File: src/rtl/conv_axi_pkg.sv
// Shared encodings for the conv AXI burst initiator: response/burst codes and FSM states.
package conv_axi_pkg;

  localparam logic [1:0] RESP_OKAY   = 2'b00;
  localparam logic [1:0] RESP_EXOKAY = 2'b01;
  localparam logic [1:0] RESP_SLVERR = 2'b10;
  localparam logic [1:0] RESP_DECERR = 2'b11;

  localparam logic [1:0] BURST_INCR  = 2'b01;

  typedef enum logic [2:0] {
    ST_IDLE = 3'd0,
    ST_AW   = 3'd1,
    ST_W    = 3'd2,
    ST_B    = 3'd3,
    ST_AR   = 3'd4,
    ST_R    = 3'd5,
    ST_FIN  = 3'd6
  } state_t;

endpackage

File: src/rtl/conv_axi_burst_master.sv
// Single-outstanding AXI4 INCR burst initiator: one command in, one burst out,
// data bridged to/from a valid/ready stream, done pulse with error flag at the end.
//
// state | meaning
// IDLE  | waiting for a command (cmd_ready=1)
// AW    | presenting write address
// W     | streaming write beats from s_w*
// B     | waiting for write response
// AR    | presenting read address
// R     | streaming read beats to m_r*
// FIN   | one-cycle done pulse
module conv_axi_burst_master
  import conv_axi_pkg::*;
#(
  parameter int M_ID_BW   = 10,
  parameter int M_ADDR_BW = 16,
  parameter int M_DATA_BW = 32,
  parameter int M_STRB_BW = M_DATA_BW / 8
) (
  input  logic                 ACLK,
  input  logic                 ARESETn,

  input  logic                 cmd_valid,
  output logic                 cmd_ready,
  input  logic                 cmd_write,
  input  logic [M_ADDR_BW-1:0] cmd_addr,
  input  logic [8:0]           cmd_len,
  input  logic [M_ID_BW-1:0]   cmd_id,

  input  logic [M_DATA_BW-1:0] s_wdata,
  input  logic                 s_wvalid,
  output logic                 s_wready,

  output logic [M_DATA_BW-1:0] m_rdata,
  output logic                 m_rvalid,
  input  logic                 m_rready,
  output logic                 m_rlast,

  output logic                 done,
  output logic                 err,

  output logic [M_ID_BW-1:0]   AWID,
  output logic [M_ADDR_BW-1:0] AWADDR,
  output logic [7:0]           AWLEN,
  output logic [2:0]           AWSIZE,
  output logic [1:0]           AWBURST,
  output logic                 AWLOCK,
  output logic [3:0]           AWCACHE,
  output logic [2:0]           AWPROT,
  output logic [3:0]           AWQOS,
  output logic [3:0]           AWREGION,
  output logic                 AWVALID,
  input  logic                 AWREADY,

  output logic [M_DATA_BW-1:0] WDATA,
  output logic [M_STRB_BW-1:0] WSTRB,
  output logic                 WLAST,
  output logic                 WVALID,
  input  logic                 WREADY,

  input  logic [M_ID_BW-1:0]   BID,
  input  logic [2:0]           BRESP,
  input  logic                 BVALID,
  output logic                 BREADY,

  output logic [M_ID_BW-1:0]   ARID,
  output logic [M_ADDR_BW-1:0] ARADDR,
  output logic [7:0]           ARLEN,
  output logic [2:0]           ARSIZE,
  output logic [1:0]           ARBURST,
  output logic                 ARLOCK,
  output logic [3:0]           ARCACHE,
  output logic [2:0]           ARPROT,
  output logic [3:0]           ARQOS,
  output logic [3:0]           ARREGION,
  output logic                 ARVALID,
  input  logic                 ARREADY,

  input  logic [M_ID_BW-1:0]   RID,
  input  logic [M_DATA_BW-1:0] RDATA,
  input  logic [2:0]           RRESP,
  input  logic                 RLAST,
  input  logic                 RVALID,
  output logic                 RREADY
);

  localparam logic [2:0] AX_SIZE = 3'($clog2(M_STRB_BW));

  state_t               state_q, state_d;
  logic [M_ID_BW-1:0]   id_q;
  logic [M_ADDR_BW-1:0] addr_q;
  logic [7:0]           len_m1_q;
  logic [8:0]           cnt_q, cnt_d;
  logic                 err_q, err_d;
  logic                 ready_en_q;
  logic                 load;

  logic last_beat;
  logic w_hs;
  logic r_hs;
  logic r_beat_err;
  logic unused_resp_bits;

  // Upper response bits carry no meaning for this initiator.
  assign unused_resp_bits = ^{BRESP[2], RRESP[2]};

  // Counter never exceeds 255, so a 256-beat burst ends before any wrap.
  assign last_beat  = (cnt_q == {1'b0, len_m1_q});
  assign w_hs       = WVALID & WREADY;
  assign r_hs       = RVALID & RREADY;
  assign r_beat_err = (RID != id_q) || (RRESP[1:0] != RESP_OKAY) || (RLAST != last_beat);

  always_ff @(posedge ACLK or negedge ARESETn) begin
    if (!ARESETn) begin
      state_q    <= ST_IDLE;
      cnt_q      <= '0;
      err_q      <= 1'b0;
      ready_en_q <= 1'b0;
      id_q       <= '0;
      addr_q     <= '0;
      len_m1_q   <= '0;
    end else begin
      state_q    <= state_d;
      cnt_q      <= cnt_d;
      err_q      <= err_d;
      ready_en_q <= 1'b1;
      if (load) begin
        id_q     <= cmd_id;
        addr_q   <= cmd_addr;
        len_m1_q <= cmd_len[7:0] - 8'd1;
      end
    end
  end

  always_comb begin
    state_d   = state_q;
    cnt_d     = cnt_q;
    err_d     = err_q;
    load      = 1'b0;
    cmd_ready = 1'b0;
    AWVALID   = 1'b0;
    ARVALID   = 1'b0;
    WVALID    = 1'b0;
    WLAST     = 1'b0;
    s_wready  = 1'b0;
    BREADY    = 1'b0;
    RREADY    = 1'b0;
    m_rvalid  = 1'b0;
    m_rlast   = 1'b0;
    done      = 1'b0;

    case (state_q)
      ST_IDLE: begin
        cmd_ready = ready_en_q;
        if (cmd_valid && ready_en_q) begin
          load  = 1'b1;
          err_d = 1'b0;
          cnt_d = '0;
          if (cmd_len == 9'd0) begin
            err_d   = 1'b1;
            state_d = ST_FIN;
          end else if (cmd_write) begin
            state_d = ST_AW;
          end else begin
            state_d = ST_AR;
          end
        end
      end
      ST_AW: begin
        AWVALID = 1'b1;
        if (AWREADY) state_d = ST_W;
      end
      ST_W: begin
        WVALID   = s_wvalid;
        WLAST    = last_beat;
        s_wready = WREADY;
        if (w_hs) begin
          if (last_beat) begin
            cnt_d   = '0;
            state_d = ST_B;
          end else begin
            cnt_d = cnt_q + 9'd1;
          end
        end
      end
      ST_B: begin
        BREADY = 1'b1;
        if (BVALID) begin
          err_d   = (BID != id_q) || (BRESP[1:0] != RESP_OKAY);
          state_d = ST_FIN;
        end
      end
      ST_AR: begin
        ARVALID = 1'b1;
        if (ARREADY) state_d = ST_R;
      end
      ST_R: begin
        m_rvalid = RVALID;
        m_rlast  = RLAST;
        RREADY   = m_rready;
        if (r_hs) begin
          if (r_beat_err) err_d = 1'b1;
          // An early RLAST from the slave still terminates the burst.
          if (RLAST || last_beat) begin
            cnt_d   = '0;
            state_d = ST_FIN;
          end else begin
            cnt_d = cnt_q + 9'd1;
          end
        end
      end
      ST_FIN: begin
        done    = 1'b1;
        state_d = ST_IDLE;
      end
      default: state_d = ST_IDLE;
    endcase
  end

  assign err      = err_q;

  assign AWID     = id_q;
  assign AWADDR   = addr_q;
  assign AWLEN    = len_m1_q;
  assign AWSIZE   = AX_SIZE;
  assign AWBURST  = BURST_INCR;
  assign AWLOCK   = 1'b0;
  assign AWCACHE  = 4'd0;
  assign AWPROT   = 3'd0;
  assign AWQOS    = 4'd0;
  assign AWREGION = 4'd0;

  assign ARID     = id_q;
  assign ARADDR   = addr_q;
  assign ARLEN    = len_m1_q;
  assign ARSIZE   = AX_SIZE;
  assign ARBURST  = BURST_INCR;
  assign ARLOCK   = 1'b0;
  assign ARCACHE  = 4'd0;
  assign ARPROT   = 3'd0;
  assign ARQOS    = 4'd0;
  assign ARREGION = 4'd0;

  assign WDATA    = s_wdata;
  assign WSTRB    = '1;
  assign m_rdata  = RDATA;

endmodule

File: config.mk
export PLATFORM = asap7
export DESIGN_NAME = conv_axi_burst_master
export DESIGN_NICKNAME = d
export VERILOG_FILES = /design/src/rtl/conv_axi_pkg.sv /design/src/rtl/conv_axi_burst_master.sv
export SDC_FILE = /design/constraint.sdc
export NUM_CORES = 1
export LEC_CHECK = 0
export BUFFER_PORTS_ARGS = -buffer_cell BUFx4_ASAP7_75t_R
export CORE_MARGIN = 2
export CORE_UTILIZATION = 44
export CORNER = WC
export CTS_BUF_LIST = BUFx4_ASAP7_75t_R BUFx8_ASAP7_75t_R
export DETAILED_ROUTE_END_ITERATION = 8
export GPL_ROUTABILITY_DRIVEN = 0
export GPL_TIMING_DRIVEN = 1
export PLACE_DENSITY_LB_ADDON = 0.15
export SLEW_MARGIN = 20
export SYNTH_ARGS = -nofsm -noshare
export SYNTH_HDL_FRONTEND = slang
export SYNTH_SLANG_ARGS = --single-unit
File: constraint.sdc
# times in ps, capacitances in fF
create_clock -name ACLK -period 620 [get_ports ACLK]
set_clock_uncertainty 20 [all_clocks]
set_input_delay 31 -clock ACLK [delete_from_list [all_inputs] [get_ports ACLK]]
set_output_delay 31 -clock ACLK [all_outputs]
set_load 10 [all_outputs]
File: asap7_excerpts/config.mk
# From asap7/config.mk (excerpt)
# The design's config.mk overrides what is set with ?=.
export DONT_USE_CELLS          = *x1p*_ASAP7* *xp*_ASAP7*
export DONT_USE_CELLS          += SDF* ICG*
export IO_PLACER_H             ?= M4
export IO_PLACER_V             ?= M5
export PLACE_DENSITY ?= 0.60
export MIN_ROUTING_LAYER       ?= M2
export MIN_CLK_ROUTING_LAYER   ?= M4
export MAX_ROUTING_LAYER       ?= M7
File: asap7_excerpts/tech.lef
# From asap7/lef/asap7_tech_1x_201209.lef (excerpt)
LAYER M1
  TYPE ROUTING ;
  DIRECTION VERTICAL ;
  PITCH 0.036 ;
  WIDTH 0.018 ;
END M1
LAYER M2
  TYPE ROUTING ;
  DIRECTION HORIZONTAL ;
  WIDTH 0.018 ;
  PITCH 0.045 0.036 ;
END M2
LAYER M3
  TYPE ROUTING ;
  DIRECTION VERTICAL ;
  PITCH 0.036 ;
  WIDTH 0.018 ;
END M3
LAYER M4
  TYPE ROUTING ;
  DIRECTION HORIZONTAL ;
  PITCH 0.048 ;
  WIDTH 0.024 ;
END M4
LAYER M5
  TYPE ROUTING ;
  DIRECTION VERTICAL ;
  PITCH 0.048 ;
  WIDTH 0.024 ;
END M5
LAYER M6
  TYPE ROUTING ;
  DIRECTION HORIZONTAL ;
  PITCH 0.064 ;
  WIDTH 0.032 ;
END M6
LAYER M7
  TYPE ROUTING ;
  DIRECTION VERTICAL ;
  PITCH 0.064 ;
  WIDTH 0.032 ;
  TYPE ROUTING ;
  DIRECTION VERTICAL ;
END M7
# From asap7/lef/asap7sc7p5t_28_R_1x_220121a.lef (excerpt)
SITE asap7sc7p5t
  CLASS CORE ;
  SIZE 0.054 BY 0.270 ;
END asap7sc7p5t
File: asap7_excerpts/setRC.tcl
# From asap7/setRC.tcl (excerpt)
# kohm/um and fF/um, for estimates until the routed wires are extracted.
set_layer_rc -layer M2 -resistance 4.62311E-02 -capacitance 1.84542E-01
set_layer_rc -layer M3 -resistance 3.63251E-02 -capacitance 1.53955E-01
set_layer_rc -layer M4 -resistance 2.03083E-02 -capacitance 1.89434E-01
set_layer_rc -layer M5 -resistance 1.93005E-02 -capacitance 1.71593E-01
set_layer_rc -layer M6 -resistance 1.18619E-02 -capacitance 1.76146E-01
set_layer_rc -layer M7 -resistance 1.25311E-02 -capacitance 1.47030E-01
set_wire_rc -signal -resistance 3.23151E-02 -capacitance 1.73323E-01
set_wire_rc -clock -resistance 5.13971E-02 -capacitance 1.44549E-01
File: asap7_excerpts/cells.lib
/* Parts of the Liberty data used for synthesis and timing (excerpt, values as in the source). It
   holds, for a selection of cell families, the type with the most total area after synthesis. Some
   cells of the worst setup path after layout are included. Some of that path's arcs have their
   delay table, in full. Of an arc's conditions, only those that set its delay on the path are kept.
   Units and nominal conditions, the same in each file, are given once. Everything else is left out.
   */
/* asap7/lib/NLDM/asap7sc7p5t_INVBUF_RVT_SS_nldm_220122.lib.gz */
library (asap7sc7p5t_INVBUF_RVT_SS_nldm_211120) {
  delay_model : table_lookup;
  capacitive_load_unit (1,ff);
  leakage_power_unit : "1pW";
  time_unit : "1ps";
  voltage_unit : "1V";
  nom_temperature : 100;
  nom_voltage : 0.63;
  operating_conditions (PVT_0P63V_100C) {
    process : 1;
    temperature : 100;
    voltage : 0.63;
  }
  cell (BUFx2_ASAP7_75t_R) {
    area : 0.0729;
    leakage_power () {
      value : 1885.9;
    }
    pin (Y) {
      direction : output;
      function : "A";
      max_capacitance : 92.16;
    }
    pin (A) {
      direction : input;
      capacitance : 0.5065;
    }
  }
}
/* asap7/lib/NLDM/asap7sc7p5t_SEQ_RVT_SS_nldm_220123.lib */
library (asap7sc7p5t_SEQ_RVT_SS_nldm_220123) {
  lu_table_template (delay_template_7x7) {
    variable_1 : input_net_transition;
    variable_2 : total_output_net_capacitance;
  }
  cell (DFFASRHQNx1_ASAP7_75t_R) {
    area : 0.37908;
    leakage_power () {
      value : 4004.39;
    }
    pin (QN) {
      direction : output;
      function : "IQN";
      max_capacitance : 46.08;
      timing () {
        related_pin : "CLK";
        timing_sense : non_unate;
        timing_type : rising_edge;
        cell_fall (delay_template_7x7) {
          index_1 ("5, 10, 20, 40, 80, 160, 320");
          index_2 ("0.72, 1.44, 2.88, 5.76, 11.52, 23.04, 46.08");
          values ( \
            "80.3453, 89.6984, 103.894, 124.444, 157.11, 215.258, 327.35", \
            "82.1774, 91.5516, 105.75, 126.286, 158.988, 217.08, 329.112", \
            "85.879, 95.2297, 109.433, 129.978, 162.66, 220.817, 332.963", \
            "92.7843, 102.134, 116.347, 136.878, 169.595, 227.733, 339.94", \
            "103.8, 113.186, 127.4, 147.952, 180.674, 238.76, 350.848", \
            "119.48, 128.851, 143.06, 163.615, 196.357, 254.443, 366.515", \
            "141.763, 151.05, 165.217, 185.76, 218.484, 276.574, 388.898" \
          );
        }
      }
    }
    pin (CLK) {
      direction : input;
      capacitance : 0.433982;
    }
    pin (D) {
      direction : input;
      capacitance : 0.527811;
    }
    pin (RESETN) {
      direction : input;
      capacitance : 0.704025;
    }
    pin (SETN) {
      direction : input;
      capacitance : 1.02641;
    }
    ff (IQN,IQNN) {
      clear : "!SETN";
      clocked_on : "CLK";
      next_state : "!D";
      preset : "!RESETN";
    }
  }
}
/* asap7/lib/NLDM/asap7sc7p5t_SIMPLE_RVT_SS_nldm_211120.lib.gz */
library (asap7sc7p5t_SIMPLE_RVT_SS_nldm_211120) {
  lu_table_template (delay_template_7x7_x1) {
    variable_1 : input_net_transition;
    variable_2 : total_output_net_capacitance;
  }
  cell (AND2x2_ASAP7_75t_R) {
    area : 0.08748;
    leakage_power () {
      value : 2258.46;
    }
    pin (Y) {
      direction : output;
      function : "(A * B)";
      max_capacitance : 92.16;
      timing () {
        related_pin : "B";
        timing_sense : positive_unate;
        timing_type : combinational;
        cell_rise (delay_template_7x7_x1) {
          index_1 ("5, 10, 20, 40, 80, 160, 320");
          index_2 ("1.44, 2.88, 5.76, 11.52, 23.04, 46.08, 92.16");
          values ( \
            "27.9971, 33.6814, 43.6938, 62.556, 99.6417, 173.513, 321.044", \
            "29.6422, 35.3243, 45.3045, 64.2141, 101.282, 175.126, 322.664", \
            "32.8624, 38.5289, 48.544, 67.4141, 104.511, 178.392, 325.949", \
            "39.1545, 44.7979, 54.791, 73.6516, 110.788, 184.788, 332.309", \
            "48.3686, 54.1786, 64.3634, 83.3068, 120.4, 194.307, 341.884", \
            "61.0362, 67.081, 77.093, 96.362, 133.583, 207.427, 354.98", \
            "77.367, 84.0879, 94.6544, 113.627, 150.68, 225.064, 372.528" \
          );
        }
      }
    }
    pin (A) {
      direction : input;
      capacitance : 0.447496;
    }
    pin (B) {
      direction : input;
      capacitance : 0.490388;
    }
  }
  cell (XOR2x2_ASAP7_75t_R) {
    area : 0.16038;
    leakage_power () {
      value : 3291.53;
    }
    pin (Y) {
      direction : output;
      function : "(A * !B) + (!A * B)";
      max_capacitance : 92.16;
      timing () {
        related_pin : "B";
        timing_sense : negative_unate;
        timing_type : combinational;
        when : "A";
        cell_rise (delay_template_7x7_x1) {
          index_1 ("5, 10, 20, 40, 80, 160, 320");
          index_2 ("1.44, 2.88, 5.76, 11.52, 23.04, 46.08, 92.16");
          values ( \
            "48.0497, 54.0224, 64.3337, 83.3886, 120.534, 194.388, 341.919", \
            "49.7618, 55.7399, 66.0487, 85.1053, 122.241, 196.098, 343.629", \
            "53.2917, 59.2748, 69.5745, 88.6406, 125.774, 199.636, 347.158", \
            "59.9333, 65.8999, 76.2168, 95.2754, 132.416, 206.286, 353.81", \
            "69.838, 75.7896, 86.1243, 105.15, 142.285, 216.159, 363.678", \
            "83.8464, 89.8655, 100.182, 119.226, 156.364, 230.307, 377.755", \
            "102.934, 108.948, 119.326, 138.453, 175.631, 249.431, 397.015" \
          );
        }
      }
    }
    pin (A) {
      direction : input;
      capacitance : 0.847255;
    }
    pin (B) {
      direction : input;
      capacitance : 0.901156;
    }
  }
}
The excerpt's cells in the synthesized netlist

Instances and area:

| cell             | count | area of all instances (µm²) |
|---|---|---|
| DFFASRHQNx1      | 48    | 18.196 |
| BUFx2            | 153   | 11.154 |
| XOR2x2           | 21    | 3.368 |
| AND2x2           | 36    | 3.149 |
| other types (36) | 218   | 20.004 |
| total            | 476   | 55.871 |

Cell delays on the worst setup path of the routed design

Loads are pin plus wire capacitance. Wire resistance can move a delay away from a plain table lookup.

Path type: register -> register
Clock arrival at the launching flip-flop: 81.7 ps

Arc by arc:

| cell        | pins    | edge in and out | wire delay to the input (ps) | input slew (ps) | fanout | output load (fF) | arc delay (ps) |
|---|---|---|---|---|---|---|---|
| DFFASRHQNx1 | CLK->QN | rise->fall      | 0.0                          | 37.5            | 7      | 5.44             | 133.4 |
| INVx2       | A->Y    | fall->rise      | 0.5                          | 86.5            | 7      | 5.20             | 47.4 |
| AND3x1      | A->Y    | rise->rise      | 0.3                          | 59.8            | 8      | 7.05             | 90.0 |
| NOR3x1      | A->Y    | rise->fall      | 1.1                          | 111.8           | 4      | 2.89             | 55.9 |
| OR5x1       | E->Y    | fall->fall      | 0.4                          | 57.9            | 2      | 1.57             | 87.1 |
| XOR2x2      | B->Y    | fall->rise      | 0.2                          | 36.5            | 1      | 0.54             | 55.0 |
| AND2x2      | B->Y    | rise->rise      | 0.0                          | 14.8            | 1      | 0.70             | 28.3 |

Data arrival time: 581.3 ps
Required time: 656.8 ps
Path slack: 75.5 ps

==> metrics <==
Syn Std Cell Area ~56 sq um; Pleak roughly 800 nW; Cells after Synth 476; Fill cells just under 700; Initial DRC Count 83; Area Growth Syn to Fin 23.98%; status complete, no violations; RR Startpoint state_q[2]; DIE HEIGHT about 15 um; Clock Tree Buf Depth 2; Ys Warns 1; Final WS setup between 70 and 80 ps; Clock transition at path regs ~40 ps; die area 233.1 sq um; FF+latch count, synth 48; period utilization 87.82%; commonest non-fill, non-tap cell in the layout BUFx4; async set-reset flop share out of synthesis 100.0%; Post-CTS Setup Inserts 0; CTS root buf BUFx4; total power 655.2 uW; kind of critical path flop to flop; critical path peak fanout 8; Startpoint Class flop; crit path cell chain INVx2 > AND3x1 > NOR3x1 > OR5x1 > XOR2x2 > AND2x2; Synth area leaders DFFASRHQNx1 (33%), BUFx2 (20%), XOR2x2 (6.0%), AND2x2 (5.6%), AO21x1 (5.3%); global-route wire length before repair around 2100 um; worst hold slack around 0.8 ps; crit path to cnt_q[3]; worst min-delay path category input pin to asynchronous set/reset pin; CTS tree done; Worst Max-Slew Pin Slew around 210 ps; Int Power 291.2 uW; Worst path max stage delay between 100 and 150 ps; setup TNS 0 ps; Pwr per Cell Area 9459 nW/um^2; CP arrival between 500 and 600 ps; DR WL/cell around 2.1 um; M4 Resource Use GR around 4.5%; fin area roughly 69 sq um; Max-slew headroom roughly 33%; syn avg cell area 0.1174 sq um; Fin. Hold Viols 0; Peak VDD IR 5481 uV; Routed Antenna Nets 0; Final nets 744; post-synth top area cell DFFASRHQNx1; clock sink count 48; die width around 15 um; Clk pwr share 5.2%; Yosys cell types 40; CP max stage cell DFFASRHQNx1; R2R setup slack approximately 75 ps; vias in the first global route around 3,900; M3 Resource Use GR 12.83%; setup violators final 0; Sequential Power Share 20.2%; grt ovf 0; CTS buffer count 5; DR WL M4 approximately 190 um; Worst Path Required 657 ps; via count 4,161; Worst R2R End cnt_q[3]; antenna fix cells 0; All-Layer GR Usage under 10%; initial core utilization 45.15%; clock latency on the worst-skew pair about 83 ps; IO Port Bufs 150; max-cap violation count 0; Psw 363.2 uW; Period minus WS final about 540 ps; Final Util 55.98%; M2 wire length around 470 um; FP Rows 41; DR pass1 iterations 4; Most Crowded Layer GR M2; Slew Viols, Final 0; Yosys top cell area share 32.57%; Worst Setup End Kind flop; share of layout cells above drive strength 1 roughly 48%; Worst Reg-to-Reg Cells 6; dpl ws 79.73 ps; Finished Layout Cells 688; M2 GRT Util a little over an eighth; RSZ-0062 raised after global routing false; sw frac between 50 and 60%; Total Routed Length 1436 um; Ports between 300 and 400; Inst Count DP roughly 650; area of placed instances about 66 sq um; Comb pwr share around three quarters; Seq/Total Area, Yosys approximately 33%; largest net degree at the start of global routing 49; core area between 100 and 150 sq um; M3 wire length slightly below 600 um; CTS H-Tree Depth 2; fmax ~1.8 GHz; DPL Wire Length between 1000 and 1500 um; Residual DRC 0; Synth Flop Type DFFASRHQNx1; CP Launch Point state_q[2]; commonest cells after routing, fill and taps aside BUFx4 (155), TIEHIx1 (57), DFFASRHQNx1 (48), INVx1 (41), BUFx2 (39); Avg Vias per Cell between 6 and 7
[final cells by class]
| cell class | count | area, sq um | area share (%) |
|---|---|---|---|
| Multi-Input combinational cell | 221 | 23.47 | 33.89 |
| Timing Repair Buffer | 191 | 18.41 | 26.58 |
| Clock buffer | 5 | 0.5103 | 0.7367 |
| Inverter | 45 | 2.056 | 2.968 |
| Clock inverter | 1 | 0.07290 | 0.1052 |
| Tie cell | 95 | 4.155 | 5.999 |
| Sequential cell | 48 | 18.20 | 26.27 |
| Tap cell | 82 | 2.391 | 3.452 |
[synthesized netlist by cell type, drive strengths merged (4+ instances only)]
cell type and number:
BUF 160, OR3 9, AND5 4, AOI21 8
OR2 5, OA21 10, AND2 36, XNOR2 8
XOR2 21, NAND2 23, OAI22 6, NOR2 8
AND3 16, DFFASRHQN 48, AO21 36, AND4 10
INV 45
[flip-flops by register name (all words and copies together), names as in the netlist]
name / flops
ARADDR: 16
ARID: 10
cnt_q: 9
ARLEN: 8
state_q: 3
err: 1
ready_en_q: 1
[power groups by stage]
stage,combinational [mW],clock [mW],sequential [mW]
after floorplan,0.429,0,0.129
after global placement,0.486,0,0.134
after detailed placement,0.487,0,0.135
after CTS,0.492,0.0352,0.133
after global routing,0.504,0.0372,0.135
final,0.489,0.0338,0.132
[cells by family after synthesis]
kind of cell    synth area share (%)
other cells                   0.1566
compound gates                 14.17
xor+xnor                       8.351
simple gates                   19.49
flops                          32.57
buf+inv                        25.26
[what timing repair did]
| item | in CTS | in global routing |
|---|---|---|
| hold endpoints to repair | 79 | 1 |
| endpoints found under the setup margin | 0 | 0 |
| hold buffers | 35 | 1 |
[metal layers]
layer	share of wire, %	vias up
M1	-	1551
M2	33	2065
M3	41	309
M4	13	228
M5	12	8
M6	0.070	0
M7	0	-
[worst min path at each step]
stage | from | to | slack (ps) | depth (start not counted)
floorplan | ARESETn | ARADDR[0] | -17 | 0
global placement | s_wdata[11] | WDATA[11] | 42 | 0
detailed placement | s_wdata[11] | WDATA[11] | 42 | 0
CTS | cmd_len[6] | ARLEN[6] | 1 | 4
global route | cmd_len[4] | ARLEN[4] | 0.5 | 4
finish | ARESETn | cnt_q[7] | 0.8 | 4
[critical path, delay by kind of cell (launching register included)]
kind | cells | cell delay [ps]
buffers and inverters | 1 | 47
XOR/XNOR | 1 | 55
AND/OR/NAND/NOR | 4 | 261
flip-flops | 1 | 133
No activity file was read; power rests on OpenSTA's default activity.
